File: src/rtl/memif_pkg.sv
// Shared definitions for the ICB burst memory interface: FSM state encoding,
// the ICB transfer size code and the default parameter values.
package memif_pkg;

    typedef enum logic [1:0] {
        ST_IDLE  = 2'd0,
        ST_ISSUE = 2'd1,
        ST_DRAIN = 2'd2,
        ST_DONE  = 2'd3
    } memif_state_e;

    // ICB size code for a full 32-bit word transfer.
    localparam logic [1:0] ICB_SIZE_WORD = 2'b10;

    localparam int MEMIF_AW        = 32;
    localparam int MEMIF_DW        = 32;
    localparam int MEMIF_MAX_OUTST = 4;
    localparam int MEMIF_NUM_CH    = 4;
    localparam int MEMIF_LEN_W     = 16;

endpackage

File: src/rtl/memif_rsp_fifo.sv
// Read-response buffer: synchronous FIFO, DEPTH a power of two, storage and
// pointers cleared by the asynchronous active-low reset. Pushes when full and
// pops when empty are ignored.
module memif_rsp_fifo #(
    parameter int W     = 33,
    parameter int DEPTH = 4,
    localparam int PW   = $clog2(DEPTH)
) (
    input  logic          nice_clk,
    input  logic          nice_rst_n,
    input  logic          push,
    input  logic [W-1:0]  din,
    input  logic          pop,
    output logic [W-1:0]  dout,
    output logic          empty,
    output logic          full,
    output logic [PW:0]   count
);

    localparam logic [PW:0] FULL_CNT = (PW + 1)'(DEPTH);

    logic [W-1:0]  mem [DEPTH];
    logic [PW-1:0] wr_ptr;
    logic [PW-1:0] rd_ptr;
    logic [PW:0]   cnt;

    logic do_push;
    logic do_pop;

    assign do_push = push && (cnt != FULL_CNT);
    assign do_pop  = pop && (cnt != '0);

    assign dout  = mem[rd_ptr];
    assign empty = (cnt == '0);
    assign full  = (cnt == FULL_CNT);
    assign count = cnt;

    // Storage, pointers and occupancy count.
    always_ff @(posedge nice_clk or negedge nice_rst_n) begin
        if (!nice_rst_n) begin
            for (int i = 0; i < DEPTH; i++) begin
                mem[i] <= '0;
            end
            wr_ptr <= '0;
            rd_ptr <= '0;
            cnt    <= '0;
        end else begin
            if (do_push) begin
                mem[wr_ptr] <= din;
                wr_ptr      <= wr_ptr + PW'(1);
            end
            if (do_pop) begin
                rd_ptr <= rd_ptr + PW'(1);
            end
            case ({do_push, do_pop})
                2'b10:   cnt <= cnt + (PW + 1)'(1);
                2'b01:   cnt <= cnt - (PW + 1)'(1);
                default: cnt <= cnt;
            endcase
        end
    end

endmodule

File: src/rtl/icb_burst_memif.sv
// ICB burst memory interface: turns one burst request (base, length, stride)
// into a sequence of single-word ICB commands, tracks outstanding commands,
// buffers read responses and streams them out with a channel tag and last flag.
// Build option: define MEMIF_ERR_ABORT_EN to stop issuing commands after the
// first errored response; by default a burst always runs to completion.
//
// Handshake rule on every valid/ready pair: a transfer happens on the rising
// clock edge where both valid and ready are 1; valid never waits on ready.
module icb_burst_memif
    import memif_pkg::*;
#(
    parameter int AW        = MEMIF_AW,
    parameter int DW        = MEMIF_DW,
    parameter int MAX_OUTST = MEMIF_MAX_OUTST,
    parameter int NUM_CH    = MEMIF_NUM_CH,
    parameter int LEN_W     = MEMIF_LEN_W
) (
    input  logic                      nice_clk,
    input  logic                      nice_rst_n,
    output logic                      nice_icb_cmd_valid,
    input  logic                      nice_icb_cmd_ready,
    output logic [AW-1:0]             nice_icb_cmd_addr,
    output logic                      nice_icb_cmd_read,
    output logic [DW-1:0]             nice_icb_cmd_wdata,
    output logic [1:0]                nice_icb_cmd_size,
    input  logic                      nice_icb_rsp_valid,
    output logic                      nice_icb_rsp_ready,
    input  logic [DW-1:0]             nice_icb_rsp_rdata,
    input  logic                      nice_icb_rsp_err,
    output logic                      nice_mem_holdup,
    input  logic                      req_valid,
    output logic                      req_ready,
    input  logic [$clog2(NUM_CH)-1:0] req_ch,
    input  logic                      req_write,
    input  logic [AW-1:0]             req_base,
    input  logic [LEN_W-1:0]          req_len,
    input  logic [AW-1:0]             req_stride,
    output logic                      rd_valid,
    input  logic                      rd_ready,
    output logic [DW-1:0]             rd_data,
    output logic [$clog2(NUM_CH)-1:0] rd_ch,
    output logic                      rd_last,
    input  logic                      wr_valid,
    output logic                      wr_ready,
    input  logic [DW-1:0]             wr_data,
    output logic                      done,
    output logic                      err,
    output logic                      busy,
    output memif_state_e              dbg_state
);

    localparam int CW = $clog2(NUM_CH);
    localparam int OW = $clog2(MAX_OUTST) + 1;
    localparam logic [OW-1:0] MAX_O = OW'(MAX_OUTST);

    memif_state_e   state_q;
    memif_state_e   state_d;
    logic           holdup_q;

    logic [CW-1:0]    ch_q;
    logic             wr_q;
    logic [LEN_W-1:0] len_q;
    logic [AW-1:0]    stride_q;
    logic [AW-1:0]    addr_q;
    logic [LEN_W-1:0] issue_cnt_q;
    logic [LEN_W-1:0] rsp_cnt_q;
    logic [OW-1:0]    outst_q;
    logic             err_q;
    logic             abort_q;

    logic          req_accept;
    logic          issue_ok;
    logic          rd_space;
    logic          cmd_hs;
    logic          rsp_hs;
    logic          err_hit;
    logic          last_flag;
    logic          fifo_push;
    logic          fifo_pop;
    logic [DW:0]   fifo_din;
    logic [DW:0]   fifo_dout;
    logic          fifo_empty;
    logic          fifo_full;
    logic [OW-1:0] fifo_count;
    logic [OW-1:0] fifo_free;

    assign req_accept = (state_q == ST_IDLE) && req_valid;

    // A read command may only go out if every outstanding response plus this
    // one is guaranteed a FIFO slot, so responses are never refused for space.
    assign fifo_free = MAX_O - fifo_count;
    assign rd_space  = (fifo_free > outst_q);
    assign issue_ok  = (state_q == ST_ISSUE) && !abort_q &&
                       (issue_cnt_q != len_q) && (outst_q < MAX_O);

    assign nice_icb_cmd_valid = issue_ok && (wr_q ? wr_valid : rd_space);
    assign wr_ready           = issue_ok && wr_q && nice_icb_cmd_ready;
    assign cmd_hs             = nice_icb_cmd_valid && nice_icb_cmd_ready;

    assign nice_icb_cmd_addr  = addr_q;
    assign nice_icb_cmd_read  = busy && !wr_q;
    assign nice_icb_cmd_wdata = (nice_icb_cmd_valid && wr_q) ? wr_data : '0;
    assign nice_icb_cmd_size  = busy ? ICB_SIZE_WORD : 2'b00;

    assign nice_icb_rsp_ready = busy && (wr_q || !fifo_full);
    assign rsp_hs             = nice_icb_rsp_valid && nice_icb_rsp_ready;

`ifdef MEMIF_ERR_ABORT_EN
    assign err_hit = rsp_hs && nice_icb_rsp_err;
`else
    assign err_hit = 1'b0;
`endif

    // A truncated burst never reaches its final word, so last is suppressed.
    assign last_flag = (rsp_cnt_q == (len_q - LEN_W'(1))) && !abort_q;
    assign fifo_push = rsp_hs && !wr_q;
    assign fifo_din  = {last_flag, nice_icb_rsp_rdata};
    assign fifo_pop  = rd_valid && rd_ready;

    memif_rsp_fifo #(
        .W     (DW + 1),
        .DEPTH (MAX_OUTST)
    ) u_rsp_fifo (
        .nice_clk   (nice_clk),
        .nice_rst_n (nice_rst_n),
        .push       (fifo_push),
        .din        (fifo_din),
        .pop        (fifo_pop),
        .dout       (fifo_dout),
        .empty      (fifo_empty),
        .full       (fifo_full),
        .count      (fifo_count)
    );

    assign rd_valid = !fifo_empty;
    assign rd_data  = rd_valid ? fifo_dout[DW-1:0] : '0;
    assign rd_last  = rd_valid && fifo_dout[DW];
    assign rd_ch    = rd_valid ? ch_q : '0;

    assign req_ready       = (state_q == ST_IDLE);
    assign busy            = (state_q != ST_IDLE);
    assign done            = (state_q == ST_DONE);
    assign err             = err_q;
    assign nice_mem_holdup = holdup_q;
    assign dbg_state       = state_q;

    // Next-state selection for the burst sequencer.
    always_comb begin
        state_d = state_q;
        case (state_q)
            ST_IDLE: begin
                if (req_accept) begin
                    state_d = (req_len == '0) ? ST_DONE : ST_ISSUE;
                end
            end
            ST_ISSUE: begin
                if (abort_q || err_hit) begin
                    state_d = ST_DRAIN;
                end else if (cmd_hs && ((issue_cnt_q + LEN_W'(1)) == len_q)) begin
                    state_d = ST_DRAIN;
                end
            end
            ST_DRAIN: begin
                if ((outst_q == '0) && fifo_empty) begin
                    state_d = ST_DONE;
                end
            end
            ST_DONE: state_d = ST_IDLE;
            default: state_d = ST_IDLE;
        endcase
    end

    // State register with the registered holdup output that mirrors it.
    always_ff @(posedge nice_clk or negedge nice_rst_n) begin
        if (!nice_rst_n) begin
            state_q  <= ST_IDLE;
            holdup_q <= 1'b0;
        end else begin
            state_q  <= state_d;
            holdup_q <= (state_d != ST_IDLE);
        end
    end

    // Burst context, address accumulator, counters and error flags.
    always_ff @(posedge nice_clk or negedge nice_rst_n) begin
        if (!nice_rst_n) begin
            ch_q        <= '0;
            wr_q        <= 1'b0;
            len_q       <= '0;
            stride_q    <= '0;
            addr_q      <= '0;
            issue_cnt_q <= '0;
            rsp_cnt_q   <= '0;
            outst_q     <= '0;
            err_q       <= 1'b0;
            abort_q     <= 1'b0;
        end else begin
            if (req_accept) begin
                ch_q        <= req_ch;
                wr_q        <= req_write;
                len_q       <= req_len;
                stride_q    <= req_stride;
                addr_q      <= req_base;
                issue_cnt_q <= '0;
                rsp_cnt_q   <= '0;
                err_q       <= 1'b0;
                abort_q     <= 1'b0;
            end else begin
                if (cmd_hs) begin
                    addr_q      <= addr_q + stride_q;
                    issue_cnt_q <= issue_cnt_q + LEN_W'(1);
                end
                if (rsp_hs) begin
                    rsp_cnt_q <= rsp_cnt_q + LEN_W'(1);
                    if (nice_icb_rsp_err) begin
                        err_q <= 1'b1;
                    end
                end
                if (err_hit) begin
                    abort_q <= 1'b1;
                end
            end
            case ({cmd_hs, rsp_hs})
                2'b10:   outst_q <= outst_q + OW'(1);
                2'b01:   outst_q <= outst_q - OW'(1);
                default: outst_q <= outst_q;
            endcase
        end
    end

endmodule

File: config.mk
export PLATFORM = asap7
export DESIGN_NAME = icb_burst_memif
export DESIGN_NICKNAME = d
export VERILOG_FILES = /design/src/rtl/memif_pkg.sv /design/src/rtl/memif_rsp_fifo.sv /design/src/rtl/icb_burst_memif.sv
export SDC_FILE = /design/constraint.sdc
export NUM_CORES = 1
export LEC_CHECK = 0
export BUFFER_PORTS_ARGS = -buffer_cell BUFx4_ASAP7_75t_R
export CORE_ASPECT_RATIO = 0.9
export CORE_MARGIN = 1
export CORE_UTILIZATION = 37
export CORNER = BC
export CTS_CLUSTER_DIAMETER = 20
export DETAILED_ROUTE_END_ITERATION = 12
export PLACE_DENSITY_LB_ADDON = 0.25
export SLEW_MARGIN = 20
export SYNTH_ARGS = -nofsm -noshare
export SYNTH_HDL_FRONTEND = slang
export SYNTH_SLANG_ARGS = --single-unit
File: constraint.sdc
# times in ps, capacitances in fF
create_clock -name nice_clk -period 645 [get_ports nice_clk]
set_input_delay 129 -clock nice_clk [delete_from_list [all_inputs] [get_ports nice_clk]]
set_output_delay 129 -clock nice_clk [all_outputs]
set_load 0.5 [all_outputs]
# [Word level (Yosys, flattened, before mapping)]
# Cells that the tools add are included.
[word_totals] register_bits=262 in_bits=155 output_inout_bits=113 word_cells=117
[op_classes] add_sub_neg=11 magnitude_cmp=5 n_eq_ne=12 muxes=29 bitwise=2 n_reduce_logical=39
[op_table] operator="132-bit bitwise mux" count=1
[op_table] operator="32-bit 2-to-1 mux" count=4
[op_table] operator="33-bit 2-to-1 mux" count=3
[op_table] operator="33-bit binary-select mux with 2-bit select" count=1
[op_table] operator="33-bit demux with 2-bit select" count=1
[op_table] operator="16-bit 2-to-1 mux" count=4
[op_table] operator="16-bit by 1-bit adder with 16-bit output, second input constant" count=2
[op_table] operator="32-bit adder" count=1
[op_table] operator="16-bit == test" count=2
[op_table] operator="1-bit logical AND" count=21
[op_table] operator="16-bit logical NOT" count=1
[op_table] operator="16-bit inequality test" count=1
[op_table] operator="16-bit by 1-bit subtractor with 16-bit output, second input constant" count=1
[op_table] operator="2-bit 2-to-1 mux" count=7
[op_table] operator="2-bit nonzero test" count=7
[op_table] operator="3-bit one-hot mux with 2 select lines" count=2
[op_table] operator="2-bit == test, second input constant" count=4
[op_table] operator="2-bit one-hot mux with 4 select lines" count=1
[op_table] operator="3-bit by 1-bit adder with 3-bit output, second input constant" count=2
[op_table] operator="2-bit by 1-bit == test with 1-bit output, second input constant" count=3
[op_table] operator="3-bit greater-or-equal comparator, second input constant" count=2
[op_table] operator="3-bit logical NOT" count=2
[op_table] operator="2-bit NOT with 3-bit output" count=2
[op_table] operator="3-bit by 1-bit subtractor with 3-bit output, second input constant" count=2
[op_table] operator="other kinds (13)" count=21

# [Logic depth before layout (Yosys ltp)]
# Gate-level depths: netlist (run 1).
[depth] ltp_word=11 ltp_mapped=12 depth_no_buf=12

# [Cells and area by module]
# A second synthesis (run 1) with hierarchy kept.
[hier_totals] cells_unflattened=1878 hier_area_um2=250.966
[by_module_without_submodules] mod="icb_burst_memif" instances=1 cells_per_inst=1115 area_each_um2=145.567 seq_area_each_um2=46.248
[by_module_without_submodules] mod="memif_rsp_fifo" instances=1 cells_per_inst=763 area_each_um2=105.399 seq_area_each_um2=52.692

# [Worst setup path before layout (run 1)]
# OpenSTA, ideal clock, no wires.
[synth_timing] path_type="flip-flop to output port" start="register issue_cnt_q[1]" end="output nice_icb_cmd_wdata[10]" t_arrival_ps=241.0 required_time_ps=516.0 path_slack_ps=275.0 path_stages_with_launch=9 n_path_buf=2 path_cell_list="DFFASRHQNx1 > XOR2x2 > OR4x1 > OR5x1 > OA211x2 > OA211x2 > BUFx2 > BUFx2 > AND3x1"
[synth_via] elab_chain_cells=6
[synth_rtl] item="from (decl)" line="icb_burst_memif.sv:65" rtl="logic [LEN_W-1:0] issue_cnt_q;"
[synth_rtl] item="from (signal assigned)" line="icb_burst_memif.sv:211" rtl="issue_cnt_q <= issue_cnt_q + LEN_W'(1);"
[synth_rtl] item="16-bit inequality test" line="icb_burst_memif.sv:94" rtl="(issue_cnt_q != len_q) && (outst_q < MAX_O);"
[synth_rtl] item="1-bit logical AND" line="icb_burst_memif.sv:93" rtl="assign issue_ok = (state_q == ST_ISSUE) && !abort_q &&"
[synth_rtl] item="1-bit logical AND" line="icb_burst_memif.sv:94"
[synth_rtl] item="1-bit logical AND" line="icb_burst_memif.sv:96" rtl="assign nice_icb_cmd_valid = issue_ok && (wr_q ? wr_valid : rd_space);"
[synth_rtl] item="1-bit logical AND" line="icb_burst_memif.sv:102" rtl="assign nice_icb_cmd_wdata = (nice_icb_cmd_valid && wr_q) ? wr_data : '0;"
[synth_rtl] item="32-bit 2-to-1 mux" line="icb_burst_memif.sv:102"
[synth_rtl] item="to (decl)" line="icb_burst_memif.sv:24" rtl="output logic [DW-1:0] nice_icb_cmd_wdata,"
# Every way passes these cells.

# [Final worst setup path (run 1)]
[layout_timing] start="register len_q[11]" end="output nice_icb_cmd_wdata[18]"
[layout_via] elab_chain_cells=6
[layout_rtl] item="from (decl)" line="icb_burst_memif.sv:62" rtl="logic [LEN_W-1:0] len_q;"
[layout_rtl] item="from (signal assigned)" line="icb_burst_memif.sv:201" rtl="len_q <= req_len;"
[layout_rtl] item="16-bit inequality test" line="icb_burst_memif.sv:94"
[layout_rtl] item="1-bit logical AND" line="icb_burst_memif.sv:93"
[layout_rtl] item="1-bit logical AND" line="icb_burst_memif.sv:94"
[layout_rtl] item="1-bit logical AND" line="icb_burst_memif.sv:96"
[layout_rtl] item="1-bit logical AND" line="icb_burst_memif.sv:102"
[layout_rtl] item="32-bit 2-to-1 mux" line="icb_burst_memif.sv:102"
# Every way passes these cells.

==> metrics.md, run 1 <==
| Metric | Value |
|---|---|
| Status | `complete, no violations` |
| Pre-antenna DRT Iters | `4` |
| Routed length on M2 | `2270 um` |
| Initial core utilization | `around 37%` |
| Average via count per standard cell | `roughly 7.3` |
| Critical Path Fanout Max | `38` |
| Die height | `26.4 um` |
| Final Max Slew Viols | `0` |
| H-tree depth | `1` |
| Tot Pwr | `0.00464 W` |
| GR Util M4 | `approximately 2.3%` |
| Setup Fix Bufs, Post-CTS | `0` |
| Clock transition at path regs | `~13 ps` |
| Async S/R FF share, synth | `100%` |
| Critical path class | `reg2out` |
| Core Footprint | `657 um^2` |
| Seq. cell area | `98.9 um^2` |
| Synth-to-Final Area Change | `18.3%` |
| Worst Path Arrival | `345 ps` |
| Pwr Density | `16,000 nW/um^2` |
| TritonCTS clock tree | `built` |
| Total CTS buffers | `16` |
| FF+latch count, synth | `261` |
| First-pass GRT wire length | `9100 um` |
| M3 WL | `2940 um` |
| Total wire length | `5960 um` |
| M2 Track Usage GR | `between 20% and 30%` |
| Worst-margin pin slew | `269 ps` |
| M4 Wirelength | `541 um` |
| Grt peak-use layer | `M2` |
| CTS Root Cell | `BUFx8` |
| Flop-to-flop setup slack | `around 210 ps` |
| Post-CTS sizing | `0` |
| Drt wl/cell | `about 2.4 um` |
| Hold_ws | `about 48 ps` |
| Dpl hpwl | `between 4000 and 5000 um` |
| Min-Delay Path Class | `reg2reg` |
| M3 Resource Use GR | `18.4%` |
| CP Launch Point | `len_q[11]` |
| Total gr overflow | `0` |
| Largest net degree at the start of global routing | `104` |
| Final core occ | `44.0%` |
| Final #Nets | `2,395` |
| Tmin final | `474 ps` |
| Sequential share of the synthesized area | `40.4%` |
| Vias in the first global route | `16,700` |
| RSZ-0062 raised after global routing | `no` |
| # DRC | `0` |
| Multi-input logic area | `about 130 um^2` |
| Syn. warnings | `1` |
| Via count | `18,200` |
| CP Capture Type | `output port` |
| Commonest non-fill, non-tap cells in the layout | `265 x BUFx4, 261 x DFFASRHQNx1, 261 x TIEHIx1` |
| Max_slew headroom | `15.9%` |
| Fin crit share | `73.5%` |
| Final worst setup slack | `roughly 170 ps` |
| LEAKAGE | `159 nW` |
| Share of layout cells above drive strength 1 | `34.1%` |
| GRT Total Usage | `9.04%` |
| Main area contributors after synthesis | `DFFASRHQNx1 40%, AO21x1 8.4%, AND3x1 5.4%` |
| Worst EP required | `516 ps` |
| Row cnt | `90` |
| Post-CTS Hold Buffers | `0` |
| Post-Syn Area | `245 um^2` |
| Crit Reg-Reg Startpoint | `len_q[11]` |
| I/O Pins | `268` |
| Netlist cell types | `43` |
| Final setup TNS | `0 ps` |
| Gp weighted congestion | `around 0.57` |
| Cells after Synth | `~1,800` |
| Clock buffer depth | `3` |
| Max Freq | `roughly 2.1 GHz` |
| Skew final | `6.75 ps` |
| Die width | `29.1 um` |
| Maximum VDD drop | `approximately 5000 uV` |
| DR iter-0 viols | `roughly 450` |
| Most common cell after layout, fill and taps aside | `BUFx4` |
| # diodes | `0` |
| Primary FF master, synth | `DFFASRHQNx1` |
| Synth area leader | `DFFASRHQNx1` |
| Hold wc startpoint | `u_rsp_fifo.mem[69]` |
| Remaining antenna violation count after routing | `0` |
| Final hold vios | `0` |
| Synthesized area per cell | `0.135 um^2` |
| Synth top area share | `40.4%` |
| Clk sinks | `261` |
| Die area | `roughly 770 um^2` |
| Max Cap Viol | `0` |
| Count of input and output buffers | `around 270` |
| Fillers | `3,328` |
| Place WS | `217 ps` |
| CP startpoint kind | `flip-flop` |
| Clock Latency Late Sink | `68 ps` |
| Final setup violation count | `0` |
[cell type report]
class	count	share of cell area (%)
clock buffer	25	2.34
inverter	166	2.51
timing repair buffer	286	10.3
sequential	261	34.2
tap	226	2.28
tie	262	3.96
clock inverter	1	0.0252
multi-input combinational	1246	44.4
[critical path: stages (launching register included)]
cell and delay (ps):
DFFASRHQNx1 64, XOR2x2 28, OR4x1 23, OR5x1 26, OA211x2 24, OA211x2 60, AND3x1 27, BUFx4 18
[metal layers]
metal,vias up,share of wire (%)
M1,6690,-
M6,0,0
M5,2,3.5
M7,-,0
M4,216,9.1
M3,1070,49
M2,10200,38
[cells by family (layout without fill, tap and decap cells)]
family | Yosys count | after routing | synth area share, %
other cells | 2 | 262 | 0.0358
simple gates | 618 | 618 | 22.8
xor+xnor | 128 | 128 | 8.39
fa+ha+maj | 38 | 38 | 2.07
flops | 261 | 261 | 40.4
buf+inv | 302 | 478 | 7.09
compound gates | 462 | 462 | 19.2
[report_power, final]
group / switching [W] / internal (W)
registers: 0.000342 / 0.000983
logic: 0.00118 / 0.00161
clock network: 0.000225 / 0.000296
total: 0.00175 / 0.00289
[worst paths after layout]
| check | to | depth (start not counted) |
|---|---|---|
| min in group asynchronous | u_rsp_fifo.mem[10] | 1 |
| worst min register to register | u_rsp_fifo.mem[69] | 2 |
| worst max-delay path | nice_icb_cmd_wdata[18] | 7 |
| worst min-delay path | u_rsp_fifo.mem[69] | 2 |
| max in group asynchronous | stride_q[12] | 3 |
| worst max register to register | nice_icb_cmd_addr[30] | 11 |
[Yosys cell counts (all sizes together) (3+ instances only)]
cell type / number
OA21: 69
AO221: 5
AO32: 7
NOR2: 119
DFFASRHQN: 261
OA22: 3
OR2: 37
AND2: 71
AND4: 23
AOI21: 10
INV: 166
XOR2: 60
AO21: 236
OR4: 21
OR3: 44
NAND2: 133
XNOR2: 68
OA222: 3
AOI22: 4
OAI22: 4
OAI21: 23
MAJ: 37
AND3: 152
BUF: 136
OA211: 92
OR5: 7
NOR3: 7
[flip-flops by register name, indices dropped and copies added, names as in the netlist]
signal             cells
ch_q                   2
dbg_state              2
err                    1
issue_cnt_q           16
len_q                 16
nice_icb_cmd_addr     32
nice_mem_holdup        1
outst_q                3
rsp_cnt_q             16
stride_q              32
u_rsp_fifo.count       3
u_rsp_fifo.mem       132
u_rsp_fifo.rd_ptr      2
u_rsp_fifo.wr_ptr      2
wr_q                   1
[metrics by stage]
step,cells,area [um^2]
2_1_floorplan,2071,256
3_3_place_gp,2444,282
3_5_place_dp,2444,282
4_1_cts,2470,288
5_1_grt,2473,289
6_report,2473,289
No activity file was read; power rests on OpenSTA's default activity.
==> inputs of run 2 (changes only) <==
- clock period: 645 -> 500 ps (I/O delays scaled with it)
==> metrics.md, run 2 (same netlist as run 1, synthesis figures left out) <==
| Metric | Value |
|---|---|
| Flop-to-flop setup slack | `73 ps (-142 ps)` |
| Core Footprint | `657 um^2 (unchanged)` |
| Total wire length | `5860 um (-1.7%)` |
| Status | `complete, no violations` |
| Sw power | `0.00224 W (+28%)` |
| Max Cap Viol | `0 (unchanged)` |
| TritonCTS clock tree | `built` |
| Clk sinks | `261 (unchanged)` |
| CP top delay family | `compound AO/OA/AOI/OAI gates` |
| CP Capture Type | `output port` |
| Pint | `0.00371 W (+29%)` |
| Hold_ws | `35.2 ps (-12.4 ps)` |
| Worst path bufs/invs | `1 (unchanged)` |
| Worst-margin pin slew | `190 ps (-78.9 ps)` |
| H-tree depth | `1 (unchanged)` |
| Dpl hpwl | `4120 um (about the same)` |
| Setup Fix Bufs, Post-CTS | `0 (unchanged)` |
| CTS Root Cell | `BUFx8` |
| Average via count per standard cell | `7.29 (-0.70%)` |
| Row cnt | `90 (unchanged)` |
| Largest reg by FF count | `u_rsp_fifo.mem` |
| Pre-antenna DRT Iters | `4 (unchanged)` |
| Combinational fraction of design power | `60.0% (-0.2 points)` |
| I/O Pins | `268 (unchanged)` |
| Min-Delay Path Class | `in2async` |
| CP dominant cell by count | `OA211x2` |
| Critical path class | `reg2out` |
| Die area | `768 um^2 (unchanged)` |
| Via count | `18,100 (-0.50%)` |
| CP max-delay cell | `DFFASRHQNx1` |
| Post-CTS sizing | `0 (unchanged)` |
| Final hold vios | `0 (unchanged)` |
| Worst path cell trace | `XOR2x2 > OR4x1 > OR5x1 > OA211x2 > OA211x2 > AND3x1 > BUFx4` |
| Final setup TNS | `0 ps (unchanged)` |
| Die width | `29.1 um (unchanged)` |
| Skew final | `7.03 ps (+0.279 ps)` |
| DR iter-0 viols | `379 (-16%)` |
| # diodes | `0 (unchanged)` |
| # DRC | `0 (unchanged)` |
| Remaining antenna violation count after routing | `0 (unchanged)` |
| Net Sw Frac | `37.6% (-0.080 points)` |
| Final setup violation count | `0 (unchanged)` |
| Max FFs per register | `132 (unchanged)` |
| Fin crit share | `89.9%` |
| Largest net degree at the start of global routing | `73 (-30%)` |
| Clock share of power | `11.3% (about the same)` |
| Pwr Density | `20,600 nW/um^2 (+28%)` |
| Max_slew headroom | `40.6% (+25 points)` |
| Final #Nets | `2,398 (+0.13%)` |
| LEAKAGE | `159 nW (-0.49%)` |
| CP startpoint kind | `flip-flop` |
| Tmin final | `450 ps` |
| Worst EP required | `400 ps (-116 ps)` |
| Clock transition at path regs | `15 ps (about the same)` |
| Synth-to-Final Area Change | `18.2% (about the same)` |
| Critical Path Fanout Max | `38 (unchanged)` |
| Total CTS buffers | `16 (unchanged)` |
| GRT Total Usage | `8.92% (-0.11 points)` |
| Clock Latency Late Sink | `68 ps (about the same)` |
| Count of input and output buffers | `266 (unchanged)` |
| Most common cell after layout, fill and taps aside | `BUFx4` |
| Max Freq | `between 2 and 2.5 GHz` |
| Vias in the first global route | `16,700 (+0.048%)` |
| Sequential share of power | `28.7% (about the same)` |
| Die height | `26.4 um (unchanged)` |
| Gp weighted congestion | `0.578 (+1.0%)` |
| Maximum VDD drop | `7690 uV (+49%)` |
| Initial core utilization | `37.2% (unchanged)` |
| Worst path max stage delay | `64 ps (about the same)` |
| Commonest non-fill, non-tap cells in the layout | `265 x BUFx4, 261 x DFFASRHQNx1, 261 x TIEHIx1` |
| Drt wl/cell | `2.36 um (-1.9%)` |
| Clock buffer depth | `3 (unchanged)` |
| Worst Path Arrival | `350 ps (+4 ps)` |
| Total gr overflow | `0 (unchanged)` |
| RSZ-0062 raised after global routing | `no` |
| Post-CTS Hold Buffers | `0 (unchanged)` |
| First-pass GRT wire length | `9030 um (-0.77%)` |
| Final Max Slew Viols | `0 (unchanged)` |
| Share of layout cells above drive strength 1 | `34.2% (+0.15 points)` |
run 2: changes by cell type in the layout (fill, tap and decap cells not counted), sizes merged:
cell / before / now
INV: 167 / 166
BUF: 311 / 317
run 2: path summary, 6_finish.rpt:
kind	start	to	depth (start not counted)
min in group nice_clk	u_rsp_fifo.mem[88]	u_rsp_fifo.mem[88]	2
max	len_q[11]	nice_icb_cmd_wdata[13]	7
max in group asynchronous	nice_rst_n	issue_cnt_q[11]	2
min reg2reg	u_rsp_fifo.mem[88]	u_rsp_fifo.mem[88]	2
min	nice_rst_n	u_rsp_fifo.mem[10]	1
max reg2reg	len_q[11]	nice_icb_cmd_addr[20]	10
run 2: layer usage:
layer	routed length [um]	track usage, %
M2	2270	21.0
M3	2850	18.2
M4	500	2.17
M5	241	2.10
M6	0	0
M7	0	0
run 2: cell type report:
class | instances | area (um^2)
Tap cell | 226 | 6.59
Timing Repair Buffer | 289 | 29.6
Tie cell | 262 | 11.5
Multi-Input combinational cell | 1246 | 128
Clock buffer | 28 | 7.03
Inverter | 166 | 7.28
Sequential cell | 261 | 98.9
Fill cell | 3335 | 368
run 2: power groups by stage:
stage          combinational [W]  clock, W  sequential [W]
3_5_place_dp             0.00357         0         0.00172
2_1_floorplan            0.00309         0         0.00155
5_1_grt                  0.00373  0.000708         0.00174
3_3_place_gp             0.00355         0         0.00172
6_report                 0.00357  0.000675         0.00171
4_1_cts                  0.00358  0.000688         0.00171
run 2: through the flow:
stage / total power (W) / setup WS [ps] / utilization (%) / instances / instance area (um^2)
floorplan: 0.00465 / 159 / - / 2071 / 256
global placement: 0.00527 / 85.3 / 42.9 / 2450 / 282
detailed placement: 0.00529 / 80.4 / 42.9 / 2450 / 282
finish: 0.00595 / 50.4 / 44.0 / 2478 / 289
global route: 0.00617 / 38.8 / 44.0 / 2478 / 289
CTS: 0.00598 / 49.5 / 44.0 / 2478 / 289
==> inputs of run 3 (changes only) <==
--- a/constraint.sdc
+++ b/constraint.sdc
@@ -4,2 +4,2 @@
 set_output_delay 100 -clock nice_clk [all_outputs]
-set_load 0.5 [all_outputs]
+set_load 1 [all_outputs]
==> metrics.md, run 3 (same netlist as run 1, synthesis figures left out) <==
| Metric | Value |
|---|---|
| Status | `complete, no violations` |
| Largest net degree at the start of global routing | `59 (-19%)` |
| Skew final | `7.06 ps (+0.0327 ps)` |
| Max Cap Viol | `0 (unchanged)` |
| Die area | `768 um^2 (unchanged)` |
| Final #Nets | `2,398 (unchanged)` |
| Pint | `0.00366 W (-1.3%)` |
| R2R Path End | `nice_icb_cmd_addr[20]` |
| Min-Delay Path Class | `in2async` |
| Most common cell after layout, fill and taps aside | `BUFx4` |
| Synth-to-Final Area Change | `17.9%` |
| Commonest non-fill, non-tap cells in the layout | `265 x BUFx4, 261 x DFFASRHQNx1, 261 x TIEHIx1` |
| Dpl hpwl | `4150 um (+0.53%)` |
| GRT Total Usage | `8.92% (about the same)` |
| Final setup violation count | `0 (unchanged)` |
| Fillers | `3,324 (-0.33%)` |
| CP Launch Point | `len_q[11]` |
| Tot Pwr | `0.00594 W (-0.24%)` |
| # DRC | `0 (unchanged)` |
| Total wire length | `5870 um (+0.27%)` |
| First-pass GRT wire length | `8970 um (-0.59%)` |
| Final setup TNS | `0 ps (unchanged)` |
| TritonCTS clock tree | `built` |
| Net Sw Frac | `38.3% (+0.68 points)` |
| Routed length on M2 | `2280 um (+0.49%)` |
| Post-place instance area | `282 um^2 (about the same)` |
| Core Footprint | `657 um^2 (unchanged)` |
| Via count | `18,100 (+0.34%)` |
| Die height | `26.4 um (unchanged)` |
| CP startpoint kind | `flip-flop` |
| Share of layout cells above drive strength 1 | `34.2% (about the same)` |
| Maximum VDD drop | `5900 uV (-23%)` |
| Pwr Density | `20,600 nW/um^2 (about the same)` |
| CP Capture Type | `output port` |
| LEAKAGE | `158 nW (-0.59%)` |
| Tmin final | `451 ps (+1.35 ps)` |
| # diodes | `0 (unchanged)` |
| Fin crit share | `90.2% (+0.27 points)` |
| Setup Fix Bufs, Post-CTS | `0 (unchanged)` |
| Worst Path Arrival | `351 ps (about the same)` |
| DR iter-0 viols | `509 (+34%)` |
| Vias in the first global route | `16,500 (-1.1%)` |
| M4 Wirelength | `514 um (+2.8%)` |
| Clock buffer depth | `3 (unchanged)` |
| Clock transition at path regs | `19 ps (+4 ps)` |
| Max FFs per register | `132 (unchanged)` |
| Worst-margin pin slew | `180 ps (-9.60 ps)` |
| Final Max Slew Viols | `0 (unchanged)` |
| Die width | `29.1 um (unchanged)` |
| Pre-antenna DRT Iters | `4 (unchanged)` |
| Crit Reg-Reg Startpoint | `len_q[11]` |
| Clk sinks | `261 (unchanged)` |
| Combinational fraction of design power | `60.7% (+0.7 points)` |
| Max_slew headroom | `43.6% (+3.0 points)` |
| Inst Count DP | `2,450 (unchanged)` |
| CTS Root Cell | `BUFx8` |
| Post-route cell area | `288 um^2 (-0.30%)` |
| Drt wl/cell | `2.37 um (+0.31%)` |
| Remaining antenna violation count after routing | `0 (unchanged)` |
| Final hold vios | `0 (unchanged)` |
| Clock share of power | `10.5% (-0.8 points)` |
| Critical Path Fanout Max | `38 (unchanged)` |
| Critical Path End | `nice_icb_cmd_wdata[8]` |
| H-tree depth | `1 (unchanged)` |
| Post-Layout Cell Count | `2,477 (-0.040%)` |
| I/O Pins | `268 (unchanged)` |
| Row cnt | `90 (unchanged)` |
| Worst EP required | `400 ps (about the same)` |
| Critical path class | `reg2out` |
| Sequential share of power | `28.8% (about the same)` |
| Count of input and output buffers | `266 (unchanged)` |
| Clock Latency Late Sink | `68 ps (about the same)` |
| Post-CTS Hold Buffers | `0 (unchanged)` |
| Total gr overflow | `0 (unchanged)` |
| Gp weighted congestion | `0.581 (+0.50%)` |
| RSZ-0062 raised after global routing | `no` |
| Sw power | `0.00227 W (+1.6%)` |
| Max Freq | `2.22 GHz (-0.30%)` |
| M3 WL | `2860 um (+0.46%)` |
| Flop-to-flop setup slack | `72 ps (about the same)` |
| R2R cell count | `10 (unchanged)` |
| Largest reg by FF count | `u_rsp_fifo.mem` |
| Total CTS buffers | `16 (unchanged)` |
| Average via count per standard cell | `7.32 (+0.38%)` |
| Initial core utilization | `37.2% (unchanged)` |
| Post-CTS sizing | `0 (unchanged)` |
## run 3: worst min-delay path by stage
stage / slack (ps) / to / from / cells past startpoint
2_1_floorplan: 46 / u_rsp_fifo.mem[66] / u_rsp_fifo.mem[66] / 2
3_3_place_gp: 47 / u_rsp_fifo.mem[69] / u_rsp_fifo.mem[69] / 2
4_1_cts: 34 / u_rsp_fifo.mem[10] / nice_rst_n / 1
5_1_grt: 31 / u_rsp_fifo.mem[10] / nice_rst_n / 1
3_5_place_dp: 47 / u_rsp_fifo.mem[67] / u_rsp_fifo.mem[67] / 2
6_report: 34 / u_rsp_fifo.mem[10] / nice_rst_n / 1
## run 3: power by group through the flow
| stage | registers (W) | clock network, W | logic, W |
|---|---|---|---|
| after global routing | 0.00174 | 0.000658 | 0.00376 |
| final | 0.00171 | 0.000626 | 0.00360 |
| after global placement | 0.00172 | 0 | 0.00359 |
| after detailed placement | 0.00173 | 0 | 0.00360 |
| after CTS | 0.00171 | 0.000635 | 0.00362 |
| after floorplan | 0.00155 | 0 | 0.00313 |
## run 3: layer usage
layer	up-vias	share of wire [%]	global-route usage, %
M3	1033	49	18.1
M1	6698	-	-
M4	212	8.8	2.10
M6	0	0	0
M7	-	0	0
M5	0	3.7	1.98
M2	10200	39	21.3
## run 3: critical path: stages, from the launching register on
cell and delay (ps):
DFFASRHQNx1 66, XOR2x2 29, OR4x1 22, OR5x1 25, OA211x2 24, OA211x2 59, AND3x1 27, BUFx4 19
## run 3: layout make-up
cell class	instances	area [um^2]	share of cell area (%)
well taps	226	6.59	2.28
inverters	166	7.28	2.52
clock buffers	26	6.20	2.15
flip-flops and latches	261	98.9	34.3
tie cells	262	11.5	3.97
clock inverters	1	0.0729	0.0253
multi-input cells	1246	128	44.5
repair buffers	289	29.5	10.2
## run 3: metrics by stage
stage	util (%)	setup slack (ps)	hold WS (ps)
2_1_floorplan	-	157	46.1
3_3_place_gp	42.9	86.1	47.2
3_5_place_dp	42.9	81.6	47.3
4_1_cts	43.9	53.4	34.4
5_1_grt	43.9	34.2	30.8
6_report	43.9	49.1	33.7
